This run uses the IHP SG13G2 PDK with a modified .lib file. The gates' delay, capacitance and power values were changed, so the results differ from those of the original IHP SG13G2. The other PDK files (.lef, .gds, wire RC) are unchanged.

**config.mk**
```make
export PLATFORM = ihp-sg13g2
export DESIGN_NAME = program_loader
export DESIGN_NICKNAME = d
export VERILOG_FILES = /design/src/rtl/loader_pkg.sv /design/src/rtl/word_assembler.sv /design/src/rtl/program_loader.sv
export SDC_FILE = /design/constraint.sdc
export NUM_CORES = 1
export LEC_CHECK = 0
export BUFFER_PORTS_ARGS = -buffer_cell sg13g2_buf_4
export CAP_MARGIN = 30
export CORE_ASPECT_RATIO = 0.6
export CORE_MARGIN = 22
export CORE_UTILIZATION = 40
export CTS_BUF_LIST = sg13g2_buf_4
export CTS_CLUSTER_DIAMETER = 200
export DETAILED_ROUTE_END_ITERATION = 8
export LIB_FILES = /design/modified/sg13g2_stdcell_typ_1p20V_25C.lib
export PLACE_DENSITY = 0.67
export REMOVE_ABC_BUFFERS = 1
export SYNTH_ARGS = -nofsm -noshare
export SYNTH_HDL_FRONTEND = slang
export SYNTH_SLANG_ARGS = --single-unit
```
**constraint.sdc**
```tcl
create_clock -name clock -period 1.95 [get_ports clock]
set_input_delay 0.2925 -clock clock [delete_from_list [all_inputs] [get_ports clock]]
set_output_delay 0.2925 -clock clock [all_outputs]
set_load 0.1 [all_outputs]
```
**src/rtl/loader_pkg.sv**
```systemverilog
// loader_pkg: types and constants shared by the program loader and the CPU.
//   loader_state_t : loader FSM states
//   HALT_WORD      : instruction word that terminates an image (also decoded by is_halt)
//   WORD_BYTES     : bytes per instruction word
package loader_pkg;

  typedef enum logic [2:0] {
    IDLE,
    RECV,
    WRITE,
    DONE,
    ERROR
  } loader_state_t;

  localparam logic [31:0] HALT_WORD  = 32'hFFFF_FFFF;
  localparam int unsigned WORD_BYTES = 4;

endpackage

```
**src/rtl/word_assembler.sv**
```systemverilog
// word_assembler: packs a little-endian byte stream into 32-bit words.
//   clock, reset : system clock, synchronous active-high reset
//   clear        : restart at byte 0 (drops any partial word)
//   byte_valid   : byte_in is taken this cycle
//   byte_in      : incoming byte
//   word_out     : current word with byte_in already inserted at the active lane
//   word_ready   : this cycle's byte completes a word (word_out is the full word)
module word_assembler
  import loader_pkg::*;
(
  input  logic        clock,
  input  logic        reset,
  input  logic        clear,
  input  logic        byte_valid,
  input  logic [7:0]  byte_in,
  output logic [31:0] word_out,
  output logic        word_ready
);

  logic [1:0]  byte_idx;
  logic [31:0] word_q;

  // The completed word is offered combinationally on the same cycle the last
  // byte arrives, so the caller can register it without an extra stage.
  always_comb begin
    word_out = word_q;
    if (byte_valid) begin
      word_out[{byte_idx, 3'b000} +: 8] = byte_in;
    end
    word_ready = byte_valid && (byte_idx == 2'(WORD_BYTES - 1));
  end

  always_ff @(posedge clock) begin
    if (reset || clear) begin
      byte_idx <= '0;
      word_q   <= '0;
    end else if (byte_valid) begin
      byte_idx <= byte_idx + 2'd1;
      word_q   <= word_out;
    end
  end

endmodule

```
**src/rtl/program_loader.sv**
```systemverilog
// program_loader: boot-time loader filling instruction memory from a byte stream.
//   clock, reset          : system clock, synchronous active-high reset
//   start                 : begin a load session (honoured in IDLE, DONE, ERROR)
//   in_valid/in_data      : byte stream, little-endian words
//   in_ready              : byte stream ready (high only while receiving)
//   imem_we/addr/wdata    : one-cycle instruction memory write per word
//   cpu_reset             : holds the CPU in reset until a halt word is written
//   busy / done / error   : RECV or WRITE / halt word loaded / no halt within DEPTH words
//   word_count            : words written in the current session
module program_loader
  import loader_pkg::*;
#(
  parameter int DEPTH      = 64,
  parameter int ADDR_WIDTH = 32
) (
  input  logic                       clock,
  input  logic                       reset,
  input  logic                       start,
  input  logic                       in_valid,
  input  logic [7:0]                 in_data,
  output logic                       in_ready,
  output logic                       imem_we,
  output logic [ADDR_WIDTH-1:0]      imem_addr,
  output logic [31:0]                imem_wdata,
  output logic                       cpu_reset,
  output logic                       busy,
  output logic                       done,
  output logic                       error,
  output logic [$clog2(DEPTH+1)-1:0] word_count
);

  localparam int CW = $clog2(DEPTH + 1);
  localparam logic [CW-1:0] DEPTH_CW = CW'(DEPTH);

  loader_state_t         state;
  loader_state_t         state_next;
  logic [ADDR_WIDTH-1:0] addr_q;
  logic [CW-1:0]         word_count_inc;
  logic                  start_ok;
  logic                  byte_valid;
  logic                  asm_clear;
  logic [31:0]           asm_word;
  logic                  asm_ready;

  assign start_ok       = start && (state == IDLE || state == DONE || state == ERROR);
  // in_ready is registered and only ever high in RECV, so it alone qualifies a byte.
  assign byte_valid     = in_valid && in_ready;
  assign asm_clear      = start_ok || (state == WRITE);
  assign word_count_inc = word_count + CW'(1);

  word_assembler u_word_assembler (
    .clock      (clock),
    .reset      (reset),
    .clear      (asm_clear),
    .byte_valid (byte_valid),
    .byte_in    (in_data),
    .word_out   (asm_word),
    .word_ready (asm_ready)
  );

  always_comb begin
    state_next = state;
    case (state)
      IDLE, DONE, ERROR: if (start) state_next = RECV;
      RECV:              if (asm_ready) state_next = WRITE;
      WRITE: begin
        // Halt check precedes the capacity check: a halt in the last slot is DONE.
        if (imem_wdata == HALT_WORD)          state_next = DONE;
        else if (word_count_inc == DEPTH_CW)  state_next = ERROR;
        else                                  state_next = RECV;
      end
      default: state_next = IDLE;
    endcase
  end

  // Status outputs are registered from the next state so they line up with
  // the state they describe rather than lagging it by a cycle.
  always_ff @(posedge clock) begin
    if (reset) begin
      state      <= IDLE;
      in_ready   <= 1'b0;
      imem_we    <= 1'b0;
      imem_addr  <= '0;
      imem_wdata <= '0;
      cpu_reset  <= 1'b1;
      busy       <= 1'b0;
      done       <= 1'b0;
      error      <= 1'b0;
      word_count <= '0;
      addr_q     <= '0;
    end else begin
      state     <= state_next;
      in_ready  <= (state_next == RECV);
      imem_we   <= (state_next == WRITE);
      busy      <= (state_next == RECV) || (state_next == WRITE);
      done      <= (state_next == DONE);
      error     <= (state_next == ERROR);
      cpu_reset <= (state_next != DONE);

      case (state)
        IDLE, DONE, ERROR: begin
          if (start) begin
            word_count <= '0;
            addr_q     <= '0;
          end
        end
        RECV: begin
          if (asm_ready) begin
            imem_addr  <= addr_q;
            imem_wdata <= asm_word;
          end
        end
        WRITE: begin
          word_count <= word_count_inc;
          addr_q     <= addr_q + ADDR_WIDTH'(WORD_BYTES);
        end
        default: ;
      endcase
    end
  end

endmodule

```
**ihp-sg13g2_excerpts/config.mk**
```make
# Excerpt of ihp-sg13g2/config.mk
# A value set with ?= is a default, which the design's own settings replace.
export DONT_USE_CELLS += \
sg13g2_lgcp_1 \
sg13g2_sighold \
sg13g2_slgcp_1 \
sg13g2_dfrbp_2
export CORE_MARGIN ?= 17.5
export PLACE_DENSITY ?= 0.65
export MIN_ROUTING_LAYER    ?= Metal2
export MAX_ROUTING_LAYER    ?= Metal5
```
**ihp-sg13g2_excerpts/tech.lef**
```lef
# Excerpt of ihp-sg13g2/lef/sg13g2_tech.lef
LAYER Metal2
  TYPE ROUTING ;
  DIRECTION VERTICAL ;
  PITCH 0.48 ;
  WIDTH 0.20 ;
END Metal2
LAYER Metal3
  TYPE ROUTING ;
  DIRECTION HORIZONTAL ;
  PITCH 0.42 ;
  WIDTH 0.20 ;
END Metal3
LAYER Metal4
  TYPE ROUTING ;
  DIRECTION VERTICAL ;
  PITCH 0.48 ;
  WIDTH 0.20 ;
END Metal4
LAYER Metal5
  TYPE ROUTING ;
  DIRECTION HORIZONTAL ;
  PITCH 0.42 ;
  WIDTH 0.20 ;
END Metal5
# Excerpt of ihp-sg13g2/lef/sg13g2_stdcell.lef
SITE CoreSite
  CLASS CORE ;
  SIZE 0.48 BY 3.78 ;
END CoreSite
```
**ihp-sg13g2_excerpts/setRC.tcl**
```tcl
# Excerpt of ihp-sg13g2/setRC.tcl
# kohm/um and pF/um, for estimates until the routed wires are extracted.
set_layer_rc -layer Metal2 -resistance 2.53519E-03 -capacitance 1.69121E-04
set_layer_rc -layer Metal3 -resistance 1.54329E-03 -capacitance 1.82832E-04
set_layer_rc -layer Metal4 -resistance 6.31424E-04 -capacitance 1.66454E-04
set_layer_rc -layer Metal5 -resistance 6.84051E-04 -capacitance 8.57431E-05
set_wire_rc -signal -resistance 2.07259E-03 -capacitance 1.73072E-04
set_wire_rc -clock -resistance 2.48603E-03 -capacitance 1.44812E-04
```
**ihp-sg13g2_excerpts/modified/cells.lib**
```liberty
/* modified .lib: these are not the original PDK's values */
/* Excerpt of the modified library that the flow read. It holds, for a selection of cell families,
   the type with the most instances after synthesis (run 1). It also covers part of the worst setup
   path after synthesis (run 1). Some of that path's arcs have their delay table, with only the
   index points near the path's slews and loads. The other tables are samples, cut to their first
   index points. Other cells, attributes and tables are omitted. */
/* /design/modified/sg13g2_stdcell_typ_1p20V_25C.lib (modified) */
library (sg13g2_stdcell_typ_1p20V_25C) {
  delay_model : table_lookup;
  capacitive_load_unit (1,pf);
  leakage_power_unit : "1pW";
  time_unit : "1ns";
  voltage_unit : "1V";
  nom_voltage : 1.2;
  power_lut_template (POWER_7x7ds1) {
    variable_1 : input_transition_time;
    variable_2 : total_output_net_capacitance;
  }
  lu_table_template (TIMING_DELAY_7x7ds1) {
    variable_1 : input_net_transition;
    variable_2 : total_output_net_capacitance;
  }
  power_lut_template (passive_POWER_7x1ds1) {
    variable_1 : input_transition_time;
  }
  cell (sg13g2_a21oi_1) {
    area : 9.072;
    cell_leakage_power : 223.23;
    pin (Y) {
      direction : "output";
      function : "!((A1*A2)+B1)";
      timing () {
        related_pin : "A1";
        timing_sense : negative_unate;
        timing_type : combinational;
        cell_rise (TIMING_DELAY_7x7ds1) {
          index_1 ("0.0186, 0.0966, 0.174");
          index_2 ("0.001, 0.0234");
          values ( \
            "0.050663, 0.192999", \
            "0.0784596, 0.228055", \
            "0.0936755, 0.257528" \
          );
        }
      }
    }
    pin (A1) {
      direction : "input";
      capacitance : 0.00328517;
      rise_capacitance : 0.00325465;
      fall_capacitance : 0.00331569;
    }
    pin (A2) {
      direction : "input";
      capacitance : 0.00332394;
      rise_capacitance : 0.00337444;
      fall_capacitance : 0.00327344;
    }
    pin (B1) {
      direction : "input";
      capacitance : 0.00313734;
      rise_capacitance : 0.00321419;
      fall_capacitance : 0.00306049;
    }
  }
  cell (sg13g2_and2_1) {
    area : 9.072;
    cell_leakage_power : 305.494;
    pin (X) {
      direction : "output";
      function : "(A*B)";
    }
    pin (A) {
      direction : "input";
      capacitance : 0.00310192;
      rise_capacitance : 0.00310413;
      fall_capacitance : 0.0030997;
    }
    pin (B) {
      direction : "input";
      capacitance : 0.00309407;
      rise_capacitance : 0.00315919;
      fall_capacitance : 0.00302894;
    }
  }
  cell (sg13g2_and4_1) {
    area : 14.5152;
    pin (X) {
      direction : "output";
      function : "(A*B*C*D)";
      timing () {
        related_pin : "D";
        timing_sense : positive_unate;
        timing_type : combinational;
        cell_rise (TIMING_DELAY_7x7ds1) {
          index_1 ("0.3294, 0.6408, 1.263");
          index_2 ("0.001, 0.0234");
          values ( \
            "0.261451, 0.364965", \
            "0.317549, 0.426827", \
            "0.390952, 0.516236" \
          );
        }
      }
    }
    pin (A) {
      direction : "input";
      capacitance : 0.00289112;
      rise_capacitance : 0.00287481;
      fall_capacitance : 0.00290743;
    }
    pin (B) {
      direction : "input";
      capacitance : 0.00304486;
      rise_capacitance : 0.00308692;
      fall_capacitance : 0.0030028;
    }
    pin (C) {
      direction : "input";
      capacitance : 0.00303925;
      rise_capacitance : 0.00309266;
      fall_capacitance : 0.00298584;
    }
    pin (D) {
      direction : "input";
      capacitance : 0.00304896;
      rise_capacitance : 0.00311389;
      fall_capacitance : 0.00298402;
    }
  }
  cell (sg13g2_buf_1) {
    area : 7.2576;
    cell_leakage_power : 282.412;
    pin (X) {
      direction : "output";
      function : "A";
      timing () {
        related_pin : "A";
        timing_sense : positive_unate;
        timing_type : combinational;
        cell_rise (TIMING_DELAY_7x7ds1) {
          index_1 ("0.0966, 0.174");
          index_2 ("0.0234, 0.039, 0.0648");
          values ( \
            "0.180566, 0.233379, 0.320275", \
            "0.206643, 0.259355, 0.346398" \
          );
        }
      }
    }
    pin (A) {
      direction : "input";
      capacitance : 0.00285187;
      rise_capacitance : 0.00288884;
      fall_capacitance : 0.0028149;
    }
  }
  cell (sg13g2_dfrbpq_1) {
    area : 48.9888;
    cell_leakage_power : 786.195;
    pin (Q) {
      direction : "output";
      function : "IQ";
      timing () {
        related_pin : "CLK";
        timing_sense : non_unate;
        timing_type : rising_edge;
        cell_rise (TIMING_DELAY_7x7ds1) {
          index_1 ("0.0186, 0.0966, 0.174");
          index_2 ("0.108, 0.18");
          values ( \
            "0.456284, 0.655461", \
            "0.494267, 0.693571", \
            "0.519756, 0.718981" \
          );
        }
      }
    }
    pin (CLK) {
      direction : "input";
      capacitance : 0.0026312;
      rise_capacitance : 0.00282088;
      fall_capacitance : 0.00240989;
      internal_power () {
        rise_power (passive_POWER_7x1ds1) {
          index_1 ("0.0186, 0.0966");
          values ( \
            "0.00618621, 0.00596988" \
          );
        }
      }
    }
    pin (D) {
      direction : "input";
      capacitance : 0.00134864;
      rise_capacitance : 0.00133905;
      fall_capacitance : 0.00135823;
    }
    pin (RESET_B) {
      direction : "input";
      capacitance : 0.00483233;
      rise_capacitance : 0.00484176;
      fall_capacitance : 0.00482446;
    }
    ff (IQ,IQN) {
      clear : "RESET_B'";
      clocked_on : "CLK";
      next_state : "D";
    }
  }
  cell (sg13g2_inv_1) {
    area : 5.4432;
    cell_leakage_power : 141.757;
    pin (Y) {
      direction : "output";
      function : "!(A)";
      timing () {
        related_pin : "A";
        timing_sense : negative_unate;
        timing_type : combinational;
        cell_rise (TIMING_DELAY_7x7ds1) {
          index_1 ("0.0186, 0.0966, 0.174");
          index_2 ("0.001, 0.0234, 0.039");
          values ( \
            "0.0191252, 0.0789541, 0.119167", \
            "0.0370451, 0.118462, 0.160278", \
            "0.0459971, 0.149758, 0.19645" \
          );
        }
      }
    }
    pin (A) {
      direction : "input";
      capacitance : 0.00309685;
      rise_capacitance : 0.00315274;
      fall_capacitance : 0.00304097;
    }
  }
  cell (sg13g2_mux2_1) {
    area : 18.144;
    cell_leakage_power : 564.116;
    pin (X) {
      direction : "output";
      function : "(!S*A0)+(S*A1)";
      timing () {
        related_pin : "A0";
        timing_sense : positive_unate;
        timing_type : combinational;
        cell_rise (TIMING_DELAY_7x7ds1) {
          index_1 ("0.0186, 0.0966");
          index_2 ("0.001, 0.0234");
          values ( \
            "0.0972031, 0.184091", \
            "0.140898, 0.228195" \
          );
        }
      }
    }
    pin (A0) {
      direction : "input";
      capacitance : 0.00333666;
      rise_capacitance : 0.00338761;
      fall_capacitance : 0.0032857;
    }
    pin (A1) {
      direction : "input";
      capacitance : 0.00346153;
      rise_capacitance : 0.00351228;
      fall_capacitance : 0.00341078;
    }
    pin (S) {
      direction : "input";
      capacitance : 0.00606037;
      rise_capacitance : 0.00611591;
      fall_capacitance : 0.00600484;
    }
  }
  cell (sg13g2_nand2_1) {
    area : 7.2576;
    cell_leakage_power : 213.676;
    pin (Y) {
      direction : "output";
      function : "!(A*B)";
      timing () {
        related_pin : "B";
        timing_sense : negative_unate;
        timing_type : combinational;
        cell_fall (TIMING_DELAY_7x7ds1) {
          index_1 ("0.0186, 0.0966");
          index_2 ("0.001, 0.0234");
          values ( \
            "0.0557468, 0.203798", \
            "0.0949141, 0.262445" \
          );
        }
      }
      internal_power () {
        related_pin : "B";
        rise_power (POWER_7x7ds1) {
          index_1 ("0.0186, 0.0966");
          index_2 ("0.001, 0.0234");
          values ( \
            "0.00109335, 0.00117604", \
            "0.00100784, 0.00109974" \
          );
        }
      }
    }
    pin (A) {
      direction : "input";
      capacitance : 0.00383829;
      rise_capacitance : 0.00389376;
      fall_capacitance : 0.00378281;
    }
    pin (B) {
      direction : "input";
      capacitance : 0.0039609;
      rise_capacitance : 0.00411772;
      fall_capacitance : 0.00380407;
    }
  }
  cell (sg13g2_nor2_1) {
    area : 7.2576;
    cell_leakage_power : 194.87;
    pin (Y) {
      direction : "output";
      function : "!(A+B)";
      timing () {
        related_pin : "B";
        timing_sense : negative_unate;
        timing_type : combinational;
        cell_fall (TIMING_DELAY_7x7ds1) {
          index_1 ("0.0966, 0.174, 0.3294");
          index_2 ("0.001, 0.0234");
          values ( \
            "0.0574513, 0.159309", \
            "0.072543, 0.205029", \
            "0.091596, 0.273393" \
          );
        }
      }
      internal_power () {
        related_pin : "B";
        rise_power (POWER_7x7ds1) {
          index_1 ("0.0186, 0.0966, 0.174");
          index_2 ("0.001, 0.0234");
          values ( \
            "0.00180351, 0.00214083", \
            "0.00173615, 0.00193633", \
            "0.00186057, 0.00191847" \
          );
        }
      }
    }
    pin (A) {
      direction : "input";
      capacitance : 0.00328393;
      rise_capacitance : 0.00325315;
      fall_capacitance : 0.00331471;
    }
    pin (B) {
      direction : "input";
      capacitance : 0.00315258;
      rise_capacitance : 0.00323219;
      fall_capacitance : 0.00307297;
    }
  }
  cell (sg13g2_o21ai_1) {
    area : 9.072;
    cell_leakage_power : 227.952;
    pin (Y) {
      direction : "output";
      function : "!((A1+A2)*B1)";
      timing () {
        related_pin : "A1";
        timing_sense : negative_unate;
        timing_type : combinational;
        cell_rise (TIMING_DELAY_7x7ds1) {
          index_1 ("0.0186, 0.0966");
          index_2 ("0.001, 0.0234");
          values ( \
            "0.0568153, 0.190083", \
            "0.0810461, 0.217627" \
          );
        }
      }
    }
    pin (A1) {
      direction : "input";
      capacitance : 0.00320297;
      rise_capacitance : 0.00329097;
      fall_capacitance : 0.00311497;
    }
    pin (A2) {
      direction : "input";
      capacitance : 0.00317357;
      rise_capacitance : 0.00335116;
      fall_capacitance : 0.00299598;
    }
    pin (B1) {
      direction : "input";
      capacitance : 0.00304915;
      rise_capacitance : 0.00313464;
      fall_capacitance : 0.00296366;
    }
  }
  cell (sg13g2_or3_1) {
    area : 12.7008;
    cell_leakage_power : 219.461;
    pin (X) {
      direction : "output";
      function : "(A+B+C)";
      timing () {
        related_pin : "A";
        timing_sense : positive_unate;
        timing_type : combinational;
        cell_rise (TIMING_DELAY_7x7ds1) {
          index_1 ("0.0186, 0.0966, 0.174");
          index_2 ("0.001, 0.0234");
          values ( \
            "0.0794044, 0.162602", \
            "0.129694, 0.213377", \
            "0.163884, 0.24891" \
          );
        }
      }
    }
    pin (A) {
      direction : "input";
      capacitance : 0.00243858;
      rise_capacitance : 0.00244852;
      fall_capacitance : 0.00242864;
    }
    pin (B) {
      direction : "input";
      capacitance : 0.00237597;
      rise_capacitance : 0.00241052;
      fall_capacitance : 0.00234143;
    }
    pin (C) {
      direction : "input";
      capacitance : 0.0022589;
      rise_capacitance : 0.00234943;
      fall_capacitance : 0.00216837;
    }
  }
  cell (sg13g2_tiehi) {
    area : 7.2576;
    cell_leakage_power : 73.1633;
    pin (L_HI) {
      direction : "output";
      function : "1";
    }
  }
  cell (sg13g2_xnor2_1) {
    area : 14.5152;
    cell_leakage_power : 504.447;
    pin (Y) {
      direction : "output";
      function : "!(A^B)";
      timing () {
        related_pin : "A";
        timing_sense : non_unate;
        timing_type : combinational;
        cell_rise (TIMING_DELAY_7x7ds1) {
          index_1 ("0.0186, 0.0966");
          index_2 ("0.001, 0.0234");
          values ( \
            "0.0462367, 0.158453", \
            "0.0696471, 0.185796" \
          );
        }
      }
    }
    pin (A) {
      direction : "input";
      capacitance : 0.00742076;
      rise_capacitance : 0.00746457;
      fall_capacitance : 0.00737695;
    }
    pin (B) {
      direction : "input";
      capacitance : 0.00671657;
      rise_capacitance : 0.00674469;
      fall_capacitance : 0.00668845;
    }
  }
}
```
Results with the modified .lib:
Word level (Yosys, flattened, before mapping) --
Index checks and enable logic that the tools add are counted.
Storage, ports and cells: register bits after elaboration 146, word-level logic and storage cells 56
Operators by class: add/subtract/negate cells 4, shift operators 2, reduce and logical (&&, ||, !) cells 13, mux-type cells 11, eq/ne operators 13
Operators by type and width (count):
- 2-to-1 mux 32 bit | 2
- case mux 32 bit (2 select lines) | 1
- adder 32 x 3 -> 32 bit, second input constant | 1
- bitwise mux 32 bit | 1
- equality test 32 bit, second input constant | 1
- variable shift 8 x 7 -> 32 bit, first input constant | 1
- indexed part select 8 x 7 -> 32 bit | 1
- case mux 7 bit (2 select lines) | 1
- equality test 3 x 2 -> 1 bit, second input constant | 4
- 2-to-1 mux 3 bit | 4
- case mux 3 bit (3 select lines) | 1
- adder 7 x 1 -> 7 bit, second input constant | 1
- equality test 7 bit, second input constant | 1
- 2-to-1 mux 7 bit | 1
- negator 5 -> 7 bit | 1
- equality test 3 x 1 -> 1 bit, second input constant | 2
- equality test 3 bit, second input constant | 2
- logical OR 1 bit | 5
- AND reduction 2 bit | 2
- logical AND 1 bit | 3
- zero test 3 bit | 1
- != test 3 x 2 -> 1 bit, second input constant | 1
- OR reduction 3 bit | 1
- adder 2 x 1 -> 2 bit, second input constant | 1
- other kinds (3) | 3

Logic depth before layout (Yosys ltp) --
Gate-level depths: netlist (run 1).
depth in word-level cells 7, mapped depth 8, gate-level depth less buffers 5

Modules after synthesis --
A second synthesis (run 1) with hierarchy kept.
Second synthesis, totals: cells, all modules 686, area total of the unflattened synthesis 12107.3 sq um
By module, submodules not included:
- program_loader | cells each 551, area an instance 9124.4 sq um, instances 1, sequential area each 5241.8 sq um
- word_assembler | cells each 135, area an instance 2982.9 sq um, instances 1, sequential area each 1665.6 sq um

Worst setup path after synthesis (run 1) --
OpenSTA, ideal clock, no wires.
path kind register to register, start point register in_ready, end point register imem_wdata[22], cell stages (with the launch flop) 9, slack 0.057 ns, setup time 0.138 ns, arrival 1.755 ns, data required time 1.812 ns, cells stage by stage dfrbpq_1 > and4_1 > buf_2 > nand2_1 > nor3_1 > buf_1 > buf_2 > nor2_1 > nor3_1
Between the ends: cells in the longest elaborated chain, start to end 3, elaborated cells on any way between the ends 4, classes of those cells mux (1); reduce/logical (3)
RTL lines:
- start, declared | line program_loader.sv:21 | output logic in_ready,
- start signal, assigned | line program_loader.sv:93 | in_ready <= (state_next == RECV);
- logical AND 1 bit (*) | line program_loader.sv:47 | assign byte_valid = in_valid && in_ready;
- logical AND 1 bit | line word_assembler.sv:30 | word_ready = byte_valid && (byte_idx == 2'(WORD_BYTES - 1));
- AND reduction 2 bit (no source line)
- end signal, assigned | line program_loader.sv:110 | imem_wdata <= asm_word;
- end, declared | line program_loader.sv:24 | output logic [31:0] imem_wdata,
Every way passes the cells marked *; elsewhere a longest branch is shown, timed or not. A chain may end at the register's enable or synchronous reset.

Final worst setup path (run 1) --
start point register addr_q[13], end point register addr_q[22]
Between the ends: cells in the longest elaborated chain, start to end 2
RTL lines:
- start, declared | line program_loader.sv:37 | logic [ADDR_WIDTH-1:0] addr_q;
- start signal, assigned | line program_loader.sv:115 | addr_q <= addr_q + ADDR_WIDTH'(WORD_BYTES);
- adder 32 x 3 -> 32 bit | line program_loader.sv:115
- case mux 32 bit (2 select lines) | line program_loader.sv:100 | case (state)
No other way between the ends.

Cells and area after synthesis (run 1), for the excerpt's cell types --
Cells by type:
- dfrbpq_1 | count 133, area 6515.5 sq um
- nand2_1 | count 91, area 660.4 sq um
- nor2_1 | count 91, area 660.4 sq um
- a21oi_1 | count 52, area 471.7 sq um
- buf_1 | count 38, area 275.8 sq um
- and2_1 | count 30, area 272.2 sq um
- mux2_1 | count 26, area 471.7 sq um
- o21ai_1 | count 19, area 172.4 sq um
- xnor2_1 | count 16, area 232.2 sq um
- inv_1 | count 15, area 81.6 sq um
- and4_1 | count 5, area 72.6 sq um
- or3_1 | count 3, area 38.1 sq um
- tiehi | count 1, area 7.3 sq um
- other types (22) | count 135, area 1427.7 sq um
- total | count 655, area 11359.7 sq um

Worst setup path after synthesis (run 1), arc by arc --
OpenSTA, ideal clock, no wires.
Start of the path: path kind register to register, launch clock arrival 0.0000 ns
Arc by arc:
- dfrbpq_1 | arc CLK to Q, edges rise to rise, slew at the input 0.0000 ns, fanout 4, load 0.1114 pF, arc delay 0.4565 ns
- and4_1 | arc D to X, edges rise to rise, slew at the input 0.4558 ns, fanout 1, load 0.0034 pF, arc delay 0.2953 ns
- buf_2 | arc A to X, edges rise to rise, slew at the input 0.0546 ns, fanout 2, load 0.0083 pF, arc delay 0.1023 ns
- nand2_1 | arc B to Y, edges rise to fall, slew at the input 0.0369 ns, fanout 4, load 0.0124 pF, arc delay 0.1430 ns
- nor3_1 | arc C to Y, edges fall to rise, slew at the input 0.1364 ns, fanout 1, load 0.0029 pF, arc delay 0.1414 ns
- buf_1 | arc A to X, edges rise to rise, slew at the input 0.1384 ns, fanout 8, load 0.0266 pF, arc delay 0.2054 ns
- buf_2 | arc A to X, edges rise to rise, slew at the input 0.1418 ns, fanout 10, load 0.0394 pF, arc delay 0.2034 ns
- nor2_1 | arc B to Y, edges rise to fall, slew at the input 0.1108 ns, fanout 1, load 0.0033 pF, arc delay 0.0711 ns
- nor3_1 | arc B to Y, edges fall to rise, slew at the input 0.1115 ns, fanout 1, load 0.0013 pF, arc delay 0.1365 ns
End of the path: arrival 1.7550 ns, data required time 1.8118 ns, slack 0.0568 ns

Results with the modified .lib:
==> flow_metrics.env, run 1 <==
export IMPL_die_height_um=175
export IMPL_grt_overflow=0
export IMPL_violations_in_the_final_reports="max-fanout violations"
export IMPL_worstHoldEndpoint="imem_wdata[28]"
export IMPL_crit_start_category="flip-flop"
export IMPL_routedWlPerCell_um=23.1
export IMPL_ant_nets=0
export IMPL_critical_path_arrival_ns=2.20
export IMPL_setup_reg_to_reg_worst_slack_ns=0.14
export IMPL_yosys_register_bits=133
export IMPL_synth_ff_type="dfrbpq_1"
export IMPL_number_of_max_fanout_violations_in_the_final_report=1
export IMPL_tritoncts_num_buffers=49
export IMPL_port_buffer_count=86
export IMPL_setup_ws_ns=0.136
export IMPL_antenna_cells=0
export IMPL_worst_hold_slack_ns=0.0243
export IMPL_timing_max_transition_violations_final=0
export IMPL_clock_sinks=133
export IMPL_clockBufferDepth=3
export IMPL_critical_path_max_fanout=6
export IMPL_drt_pass1_iterations=4
export IMPL_grt_setup_unrepaired="false"
export IMPL_drv_cap=0
export IMPL_gp_routability_congestion=0.517
export IMPL_outcome="finished with violations"
export IMPL_slew_at_the_pin_closest_to_its_max_slew_limit_ns=0.396
export IMPL_core_region_area_um2=27900
export IMPL_leakagePower_nw=1280
export IMPL_hold_path_startpoint="in_data[4]"
export IMPL_routed_via_count=4974
export IMPL_p_total_mw=3.70
export IMPL_setup_violations_final=0
export IMPL_synth_area_um2=11400
export IMPL_detailroute_wirelength_metal4_um=316
export IMPL_crit_path_max_incr_delay_ns=0.32
export IMPL_via_per_inst=5.22
export IMPL_num_tap_cells=0
export IMPL_die_w_um=262
export IMPL_cts_root_buf="buf_4"
export IMPL_cts_tree="built"
export IMPL_top_ports=89
export IMPL_syn_mean_instance_area_um2=17.3
export IMPL_mostFrequentLayoutCells="buf_4 (137), tiehi (133), dfrbpq_1 (132)"
export IMPL_slew_limit_headroom_pct=84.2
export IMPL_ir_drop_mv=2.49
export IMPL_ys_types=35
export IMPL_mostFrequentLayoutCell="buf_4"
export IMPL_worstReg2RegStart="addr_q[13]"
export IMPL_cp_top_delay_family="simple AND/OR/NAND/NOR gates"
export IMPL_worstHoldPathCells=3
export IMPL_cellPowerDensity_nw_per_um2=254
export IMPL_placement_setup_worst_slack_ns=0.0412
export IMPL_detail_route_drc_violations=0
export IMPL_crit_buf_inv=2
export IMPL_period_share_pct=93.0
export IMPL_skew_ns=0.0104
export IMPL_worst_hold_path_type="input port to flip-flop"
export IMPL_worstSkewPairLatency_ns=0.50
export IMPL_total_number_of_h_tree_levels=5
export IMPL_crit_slowest_cell="nand3_1"
export IMPL_setup_worst_path_class="flip-flop to flip-flop"
export IMPL_required_ns=2.34
export IMPL_design_area_um2=14500
export IMPL_finalWorstPathRequiredPeriod_ns=1.81
export IMPL_initial_core_util_pct=40.7
export IMPL_maximum_achievable_frequency_ghz=0.551
export IMPL_final_nets=962
export IMPL_grt_usage_pct=6.48
export IMPL_placement_rows=34
export IMPL_post_detailed_routing_wire_length_um=22000
export IMPL_top_signal_layer_used="Metal4"
export IMPL_number_of_antenna_violations_at_the_first_check_in_global_routing=0
export IMPL_synth_yosys_warnings=1
export IMPL_dp_hpwl_um=17200
export IMPL_grt_max_degree=17
export IMPL_cp_common_cell="buf_1"
export IMPL_die_area_um2=45700
export IMPL_placement_cell_area_um2=13700
export IMPL_reg2reg_to="addr_q[22]"
export IMPL_post_synth_main_area_contributors="dfrbpq_1 (57%), nand2_1 (5.8%), nor2_1 (5.8%)"
export IMPL_initialDrtViolationCount=177
export IMPL_yosysSeqAreaShare_pct=57.4
export IMPL_drive_gt1_share_pct=16.8
export IMPL_yosysTopAreaCellShare_pct=57.4
export IMPL_synth_cells=655
export IMPL_grt_pass1_wl_um=34700
export IMPL_area_growth_pct=27.9
export IMPL_synth_largest_area_cell="dfrbpq_1"
export IMPL_metal3_wirelength_um=11200
export IMPL_number_of_endpoints_with_negative_hold_slack_in_the_final_report=0
export IMPL_first_global_vias=5350
export IMPL_total_routed_wire_length_on_the_metal2_layer_um=10500
export IMPL_cts_clk_slew_worst_paths_ns=0.05
export IMPL_r2r_cells=7
export IMPL_critPathCaptureType="flip-flop"
export IMPL_worstPathCellList="nand4_1 -> buf_1 -> nor4_2 -> buf_1 -> nand3_1 -> nor3_1 -> a21o_1"
[layout make-up]
type / instances / area, um^2
inverter: 15 / 81.6
multi-input combinational: 453 / 4330
sequential: 133 / 6520
timing repair buffer: 163 / 1890
fill: 1627 / 13400
clock buffer: 49 / 711
tie: 135 / 980
clock inverter: 5 / 27.2
[state kept, by name, summed over array words and instances (netlist names)]
signal,cells
addr_q,30
busy,1
cpu_reset,1
done,1
error,1
imem_addr,30
imem_wdata,32
imem_we,1
in_ready,1
state,2
u_word_assembler.byte_idx,2
u_word_assembler.word_q,24
word_count,7
[worst reg2reg max path, delay by kind of cell, from the launching register on]
kind,cells,stage delay (ns)
simple gates,4,0.97
buf+inv,2,0.40
flops,1,0.22
compound gates,1,0.12
[worst max path at each step]
stage                         end  cells after the start  startpoint  slack, ns
floorplan           imem_addr[10]                      5    in_ready      -2.61
global placement    imem_addr[12]                      7    state[0]       0.04
detailed placement  imem_addr[15]                      7    state[0]       0.04
CTS                 imem_addr[15]                      7    state[0]       0.04
global route           addr_q[22]                      6   addr_q[9]      0.005
finish                 addr_q[22]                      7  addr_q[13]       0.14
[per-stage QoR]
stage	utilization (%)	cells	TNS [ns]
after floorplan	-	736	-207.22
after global placement	49.1	893	0
after detailed placement	49.1	893	0
after CTS	51.7	947	0
after global routing	52.0	953	0
final	52.0	953	0
[cells in the mapped netlist, drive strengths merged, types with 4 or more instances]
| master | count |
|---|---|
| nand2 | 92 |
| o21ai | 19 |
| a221oi | 4 |
| and4 | 5 |
| nand4 | 18 |
| mux2 | 26 |
| nor4 | 9 |
| dfrbpq | 133 |
| a21oi | 53 |
| a21o | 4 |
| nand3 | 17 |
| xnor2 | 16 |
| inv | 15 |
| and2 | 30 |
| nor2 | 91 |
| nor3 | 44 |
| a22oi | 6 |
| buf | 52 |
[power by group]
group          internal [mW]  switching, mW  total (mW)
combinational         0.0326          0.120       0.153
clock                  0.738          0.727        1.47
sequential              2.07         0.0101        2.08
[per-layer routing]
| layer | GRT usage [%] | vias up |
|---|---|---|
| Metal3 | 12.2 | 64 |
| Metal4 | 0.0287 | 0 |
| Metal5 | 0 | - |
| Metal1 | - | 2774 |
| Metal2 | 13.8 | 2136 |
[cells by family (layout without fill, tap and decap cells)]
| logic type | Yosys count | in the layout | share of synthesized area (%) |
|---|---|---|---|
| simple gates | 322 | 322 | 24.1 |
| flops | 133 | 133 | 57.4 |
| compound gates | 86 | 86 | 7.33 |
| buf+inv | 67 | 232 | 4.54 |
| mux | 26 | 26 | 4.15 |
| xor+xnor | 19 | 19 | 2.43 |
| other cells | 2 | 135 | 0.128 |
[repair_timing]
item,in CTS,in global routing
endpoints found under the setup margin,0,41
setup buffers,0,5
hold endpoints to repair,0,1
hold buffers,0,1
gates resized for setup,0,3
Power figures use the tool's default switching activity.
==> inputs of run 2 (changes only) <==
--- a/config.mk
+++ b/config.mk
@@ -5,16 +5,16 @@
 export SDC_FILE = /design/constraint.sdc
 export NUM_CORES = 1
 export LEC_CHECK = 0
-export BUFFER_PORTS_ARGS = -buffer_cell sg13g2_buf_4
+export ABC_AREA = 1
 export CAP_MARGIN = 30
-export CORE_ASPECT_RATIO = 0.6
 export CORE_MARGIN = 22
 export CORE_UTILIZATION = 40
 export CTS_BUF_LIST = sg13g2_buf_4
 export CTS_CLUSTER_DIAMETER = 200
 export DETAILED_ROUTE_END_ITERATION = 8
+export DONT_BUFFER_PORTS = 1
 export LIB_FILES = /design/modified/sg13g2_stdcell_typ_1p20V_25C.lib
-export PLACE_DENSITY = 0.67
+export PLACE_DENSITY = 0.64
 export REMOVE_ABC_BUFFERS = 1
 export SYNTH_ARGS = -nofsm -noshare
 export SYNTH_HDL_FRONTEND = slang
Results with the modified .lib:
==> run 2 against run 1 <==
  * The flow finishes with violations (max-fanout violations, negative setup slack)
  * Clock skew is 0.011 ns higher
  * Register-to-register slack lost 0.74 ns
  * Core utilization decreased by 0.14 points
  * Critical path depth up 7
  * Via count fell by 0.50%
  * Global-route usage increased by 0.18 points
  * Wire length decreased by 2.6%
  * Critical endpoint is now addr_q[31]
==> flow_metrics.env, run 2 <==
export IMPL_final_seq_area_um2=6520
export IMPL_die_area_um2=43200
export IMPL_die_height_um=208
export IMPL_total_number_of_h_tree_levels=5
export IMPL_yosys_area_share_xor_xnor_pct=0
export IMPL_drt_pass1_iterations=4
export IMPL_cts_clk_slew_worst_paths_ns=0.05
export IMPL_registers_top_by_ff_count="imem_wdata"
export IMPL_port_buffer_count=0
export IMPL_switchingPower_uw=861
export IMPL_grt_max_degree=17
export IMPL_layout_top_registers="imem_wdata x32, addr_q x30, imem_addr x30"
export IMPL_slew_limit_headroom_pct=77.3
export IMPL_slew_at_the_pin_closest_to_its_max_slew_limit_ns=0.569
export IMPL_tritoncts_num_buffers=49
export IMPL_period_share_pct=131
export IMPL_mostFrequentLayoutCells="buf_1 (150), tiehi (133), dfrbpq_1 (130)"
export IMPL_setup_ws_ns=-0.608
export IMPL_synth_yosys_warnings=1
export IMPL_number_of_antenna_violations_at_the_first_check_in_global_routing=0
export IMPL_synthMostInstantiatedCell="dfrbpq_1"
export IMPL_worst_hold_path_type="input port to flip-flop"
export IMPL_setup_violations_final=16
export IMPL_synth_ff_type="dfrbpq_1"
export IMPL_pwr_share_comb_pct=4.0
export IMPL_largest_register_ffs=32
export IMPL_synth_largest_area_cell="dfrbpq_1"
export IMPL_top_ports=89
export IMPL_power_sequential_fraction_pct=56.2
export IMPL_placement_rows=43
export IMPL_worstSkewPairLatency_ns=0.53
export IMPL_number_of_max_fanout_violations_in_the_final_report=1
export IMPL_synth_area_um2=10700
export IMPL_post_synth_main_area_contributors="dfrbpq_1 (61%), o21ai_1 (9.5%), a21oi_1 (7.1%)"
export IMPL_design_area_um2=13800
export IMPL_skew_ns=0.0209
export IMPL_worstHoldPathCells=3
export IMPL_placement_cell_area_um2=12500
export IMPL_timing_max_transition_violations_final=0
export IMPL_gp_routability_congestion=0.490
export IMPL_setup_worst_path_class="flip-flop to flip-flop"
export IMPL_drive_gt1_share_pct=11.3
export IMPL_routedWlPerCell_um=21.9
export IMPL_yosysSeqAreaShare_pct=60.7
export IMPL_dp_hpwl_um=16000
export IMPL_leakagePower_nw=1180
export IMPL_finalWorstPathRequiredPeriod_ns=2.56
export IMPL_ir_drop_mv=9.76
export IMPL_cellPowerDensity_nw_per_um2=268
export IMPL_yosys_register_bits=133
export IMPL_layout_cells_non_filler=977
export IMPL_power_clock_fraction_pct=39.8
export IMPL_fillCellCount=1550
export IMPL_first_global_vias=5074
export IMPL_routed_via_count=4949
export IMPL_placement_setup_worst_slack_ns=-0.612
export IMPL_multi_input_area_um2=3620
export IMPL_antenna_cells=0
export IMPL_via_per_inst=5.07
export IMPL_grt_pass1_wl_um=32600
export IMPL_final_nets=986
export IMPL_num_tap_cells=0
export IMPL_detail_route_drc_violations=0
export IMPL_ys_types=26
export IMPL_r2r_cells=14
export IMPL_mostFrequentLayoutCell="buf_1"
export IMPL_drv_cap=0
export IMPL_critPathCaptureType="flip-flop"
export IMPL_synth_area_mux_share_pct=0
export IMPL_post_synth_and_or_nand_nor_area_fraction_pct=15.4
export IMPL_synth_compound_area_share_pct=17.3
export IMPL_ant_nets=0
export IMPL_clock_sinks=133
export IMPL_post_detailed_routing_wire_length_um=21400
export IMPL_outcome="finished with violations"
export IMPL_cts_tree="built"
export IMPL_number_of_endpoints_with_negative_hold_slack_in_the_final_report=0
export IMPL_yosys_top_cells_count="dfrbpq_1 (133), o21ai_1 (113), a21oi_1 (84)"
export IMPL_syn_mean_instance_area_um2=16.5
export IMPL_grt_overflow=0
export IMPL_initialDrtViolationCount=163
export IMPL_yosysTopAreaCellShare_pct=60.7
export IMPL_maximum_achievable_frequency_ghz=0.391
export IMPL_crit_start_category="flip-flop"
export IMPL_clockBufferDepth=3
export IMPL_violations_in_the_final_reports="max-fanout violations, negative setup slack"
export IMPL_core_region_area_um2=26600
export IMPL_grt_setup_unrepaired="true"
export IMPL_die_w_um=208
export IMPL_dp_cells=888
export IMPL_switching_share_pct=23.3
export IMPL_largest_family_of_logic_cells_by_synthesized_area="compound AO/OA/AOI/OAI gates"
export IMPL_grt_usage_pct=6.66
export IMPL_power_internal_mw=2.83
export IMPL_required_ns=2.35
export IMPL_critical_path_arrival_ns=2.95
export IMPL_cts_root_buf="buf_4"
export IMPL_area_growth_pct=28.5
export IMPL_synth_cells=650
export IMPL_critical_path_max_fanout=3
export IMPL_initial_core_util_pct=40.4
## run 2: final cells by class
class | instances | share of cell area (%)
sequential | 133 | 47.3
multi-input combinational | 399 | 26.2
timing repair buffer | 176 | 10.8
tie | 135 | 7.10
clock buffer | 49 | 5.16
inverter | 80 | 3.26
clock inverter | 5 | 0.197
## run 2: through the flow
stage | TNS [ns] | power [mW] | hold slack [ns] | util [%]
after detailed placement | -4.43 | 2.23 | 0.308 | 47.1
final | -5.67 | 3.69 | 0.0417 | 51.9
after global routing | -9.58 | 3.89 | 0.00569 | 51.9
after global placement | -3.67 | 2.23 | 0.305 | 47.1
after floorplan | -300.41 | 2.19 | 0.289 | -
after CTS | -5.55 | 3.73 | 0.0441 | 51.3
## run 2: cell families after synthesis
kind of cell	count (synthesis)
AO/OA/AOI/OAI	202
AND/OR/NAND/NOR	197
flip-flops	133
buffers and inverters	116
other	2
## run 2: repair_timing
action | in CTS | in global routing
hold buffers | 11 | 0
endpoints found under the hold margin | 19 | 0
cloned | 0 | 0
pin swaps | 4 | 16
setup buffers | 26 | 23
endpoints found under the setup margin | 14 | 51
gates resized for setup | 13 | 29
## run 2: metal layers
metal   GRT usage (%)  wire length, um
Metal2           16.8            11600
Metal3           10.6             9460
Metal5              0                0
Metal4              0              386
## run 2: power groups by stage
stage	combinational (mW)	clock [mW]	sequential [mW]
2_1_floorplan	0.0827	0	2.11
3_3_place_gp	0.129	0	2.10
3_5_place_dp	0.130	0	2.10
4_1_cts	0.144	1.52	2.07
5_1_grt	0.169	1.65	2.07
6_report	0.147	1.47	2.07
## run 2: path summary, 6_finish.rpt
check,slack [ns],to,start
worst min register to register,0.32,addr_q[22],addr_q[22]
worst max register to register,-0.61,addr_q[31],addr_q[12]
worst max-delay path,-0.61,addr_q[31],addr_q[12]
worst min-delay path,0.04,u_word_assembler.word_q[11],reset
## run 2: critical path, stage by stage (launching register included)
cell and delay, ns:
dfrbpq_1 0.21, nand2_2 0.10, nor2b_2 0.11, nand2_2 0.12, nor3_2 0.15, nand3_1 0.24
nor4_2 0.20, nand3_1 0.26, nor3_2 0.17, nand3_1 0.17, buf_2 0.16, nor3_2 0.17
nand2_1 0.14, o21ai_1 0.10, nor2b_1 0.14
==> inputs of run 3 (changes only) <==
--- a/config.mk
+++ b/config.mk
@@ -6,13 +6,15 @@
 export NUM_CORES = 1
 export LEC_CHECK = 0
 export ABC_AREA = 1
-export CAP_MARGIN = 30
+export CAP_MARGIN = 20
+export CORE_ASPECT_RATIO = 0.75
 export CORE_MARGIN = 22
 export CORE_UTILIZATION = 40
 export CTS_BUF_LIST = sg13g2_buf_4
 export CTS_CLUSTER_DIAMETER = 200
 export DETAILED_ROUTE_END_ITERATION = 8
 export DONT_BUFFER_PORTS = 1
+export GPL_TIMING_DRIVEN = 0
 export LIB_FILES = /design/modified/sg13g2_stdcell_typ_1p20V_25C.lib
 export PLACE_DENSITY = 0.64
 export REMOVE_ABC_BUFFERS = 1
Results with the modified .lib:
==> run 3 against run 2 <==
  * The flow still finishes with violations (max-fanout violations, negative setup slack)
  * Final cell count shrank 2.5%
  * Core utilization increased by 1.9 points
  * Register-to-register slack got worse by 0.27 ns
  * Final area is 2.8% higher
  * Critical path depth unchanged
  * Hold slack better by 0.050 ns
  * Wire length rose by 17%
  * Clock skew down 0.0090 ns
  * Sequential power is essentially flat
  * Die area rose by 0.35%
  * Maximum frequency is 9.4% lower
  * Critical path type unchanged
  * Critical endpoint unchanged
  * Largest cell class unchanged
  * Largest power group unchanged
==> flow_metrics.env, run 3 (synthesis results as in run 2) <==
export IMPL_outcome="finished with violations"
export IMPL_violations_in_the_final_reports="max-fanout violations, negative setup slack"
export IMPL_period_share_pct=145
export IMPL_first_global_vias=5435
export IMPL_setup_worst_path_class="flip-flop to flip-flop"
export IMPL_gp_routability_congestion=0.535
export IMPL_port_buffer_count=0
export IMPL_critPathCaptureType="flip-flop"
export IMPL_antenna_cells=0
export IMPL_clockBufferDepth=3
export IMPL_worstReg2RegStart="addr_q[10]"
export IMPL_final_nets=962
export IMPL_grt_overflow=0
export IMPL_worstSkewPairLatency_ns=0.52
export IMPL_timing_max_transition_violations_final=0
export IMPL_clock_sinks=133
export IMPL_worstPathCellList="inv_1 -> nor2_2 -> nand2_2 -> nor3_2 -> nand3_1 -> nor4_2 -> nand3_1 -> nor3_2 -> nand3_1 -> buf_2 -> nor3_2 -> nand2_2 -> o21ai_1 -> nor2b_2"
export IMPL_largest_register_ffs=32
export IMPL_finalWorstPathRequiredPeriod_ns=2.82
export IMPL_via_per_inst=5.60
export IMPL_routedWlPerCell_um=26.3
export IMPL_layout_top_registers="imem_wdata x32, addr_q x30, imem_addr x30"
export IMPL_total_number_of_h_tree_levels=5
export IMPL_num_tap_cells=0
export IMPL_crit_start_category="flip-flop"
export IMPL_tritoncts_num_buffers=49
export IMPL_worst_hold_slack_ns=0.0918
export IMPL_grt_usage_pct=7.82
export IMPL_setup_ws_ns=-0.873
export IMPL_grt_max_degree=17
export IMPL_cts_clk_slew_worst_paths_ns=0.05
export IMPL_reg2reg_to="addr_q[31]"
export IMPL_mostFrequentLayoutCell="tiehi"
export IMPL_grt_setup_unrepaired="true"
export IMPL_post_detailed_routing_wire_length_um=25100
export IMPL_drive_gt1_share_pct=24.0
export IMPL_setup_reg_to_reg_worst_slack_ns=-0.87
export IMPL_skew_ns=0.0119
export IMPL_crit_buf_inv=2
export IMPL_die_area_um2=43300
export IMPL_number_of_antenna_violations_at_the_first_check_in_global_routing=0
export IMPL_cts_tree="built"
export IMPL_die_w_um=233
export IMPL_cellPowerDensity_nw_per_um2=266
export IMPL_mostFrequentLayoutCells="tiehi (133), o21ai_1 (113), buf_1 (95)"
export IMPL_timing_critical_path_depth=14
export IMPL_worstHoldPathCells=4
export IMPL_fillCellCount=1489
export IMPL_ir_drop_mv=3.37
export IMPL_area_growth_pct=32.0
export IMPL_die_height_um=186
export IMPL_r2r_cells=14
export IMPL_slew_at_the_pin_closest_to_its_max_slew_limit_ns=0.515
export IMPL_required_ns=2.34
export IMPL_maximum_achievable_frequency_ghz=0.354
export IMPL_placement_setup_worst_slack_ns=-1.71
export IMPL_leakagePower_nw=1170
export IMPL_worst_hold_path_type="input port to flip-flop"
export IMPL_placement_rows=37
export IMPL_top_ports=89
export IMPL_cp_endpoint="addr_q[31]"
export IMPL_timing_critical_path_from="addr_q[10]"
export IMPL_ant_nets=0
export IMPL_dp_hpwl_um=17200
export IMPL_crit_slowest_cell="nand3_1"
export IMPL_initialDrtViolationCount=306
export IMPL_cts_root_buf="buf_4"
export IMPL_critical_path_arrival_ns=3.22
export IMPL_slew_limit_headroom_pct=79.5
export IMPL_critical_path_max_fanout=4
export IMPL_drv_cap=0
export IMPL_multi_input_area_um2=3800
export IMPL_initial_core_util_pct=40.7
export IMPL_detail_route_drc_violations=0
export IMPL_setup_violations_final=20
export IMPL_drt_pass1_iterations=4
export IMPL_grt_pass1_wl_um=38400
export IMPL_cp_top_delay_family="simple AND/OR/NAND/NOR gates"
export IMPL_routed_via_count=5333
export IMPL_number_of_max_fanout_violations_in_the_final_report=1
export IMPL_core_region_area_um2=26400
export IMPL_registers_top_by_ff_count="imem_wdata"
export IMPL_final_seq_area_um2=6590
export IMPL_number_of_endpoints_with_negative_hold_slack_in_the_final_report=0
export IMPL_crit_path_max_incr_delay_ns=0.30
[run 3: how the worst min path moves through the flow]
| stage | endpoint | from | slack (ns) |
|---|---|---|---|
| after floorplan | addr_q[9] | addr_q[9] | 0.29 |
| after detailed placement | addr_q[9] | addr_q[9] | 0.30 |
| after CTS | addr_q[20] | reset | 0.03 |
| after global routing | u_word_assembler.word_q[23] | in_data[7] | 0.07 |
| final | u_word_assembler.word_q[23] | in_data[7] | 0.09 |
| after global placement | addr_q[17] | addr_q[17] | 0.30 |
[run 3: area by class of cell]
type	instances	area share [%]
Sequential cell	133	46.5
Multi-Input combinational cell	399	26.8
Timing Repair Buffer	152	11.2
Tie cell	135	6.91
Clock buffer	49	5.02
Inverter	80	3.39
Clock inverter	5	0.192
[run 3: layer usage]
| metal | up-vias | GRT usage (%) | wire (um) |
|---|---|---|---|
| Metal1 | 2741 | - | - |
| Metal2 | 2449 | 19.9 | 13700 |
| Metal3 | 141 | 12.1 | 10600 |
| Metal4 | 2 | 0.260 | 819 |
| Metal5 | - | 0 | 2 |
[run 3: power by group]
group	internal [mW]	switching (mW)
Combinational	0.0509	0.143
Clock	0.738	0.753
Sequential	2.07	0.0169
Total	2.86	0.913
[run 3: what timing repair did]
item | in CTS | in global routing
hold buffers | 11 | 1
setup buffers | 114 | 29
hold endpoints to repair | 17 | 1
pin swaps | 39 | 44
setup endpoints to repair | 132 | 116
gates resized for setup | 121 | 85
[run 3: metrics by stage]
step	setup TNS, ns	cells	area, um^2	utilization (%)	power [mW]
2_1_floorplan	-300.41	747	11400	-	2.19
3_3_place_gp	-498.51	747	11400	43.4	2.22
3_5_place_dp	-85.98	797	11800	44.7	2.23
4_1_cts	-10.72	953	13800	52.3	3.77
5_1_grt	-13.96	953	14200	53.7	3.96
6_report	-8.92	953	14200	53.7	3.77
[run 3: tightest hold or removal path, cell delays in order]
cell	delay (ns)
inv_1	0.07
nor2_1	0.08
a21oi_1	0.07
nor2_1	0.06
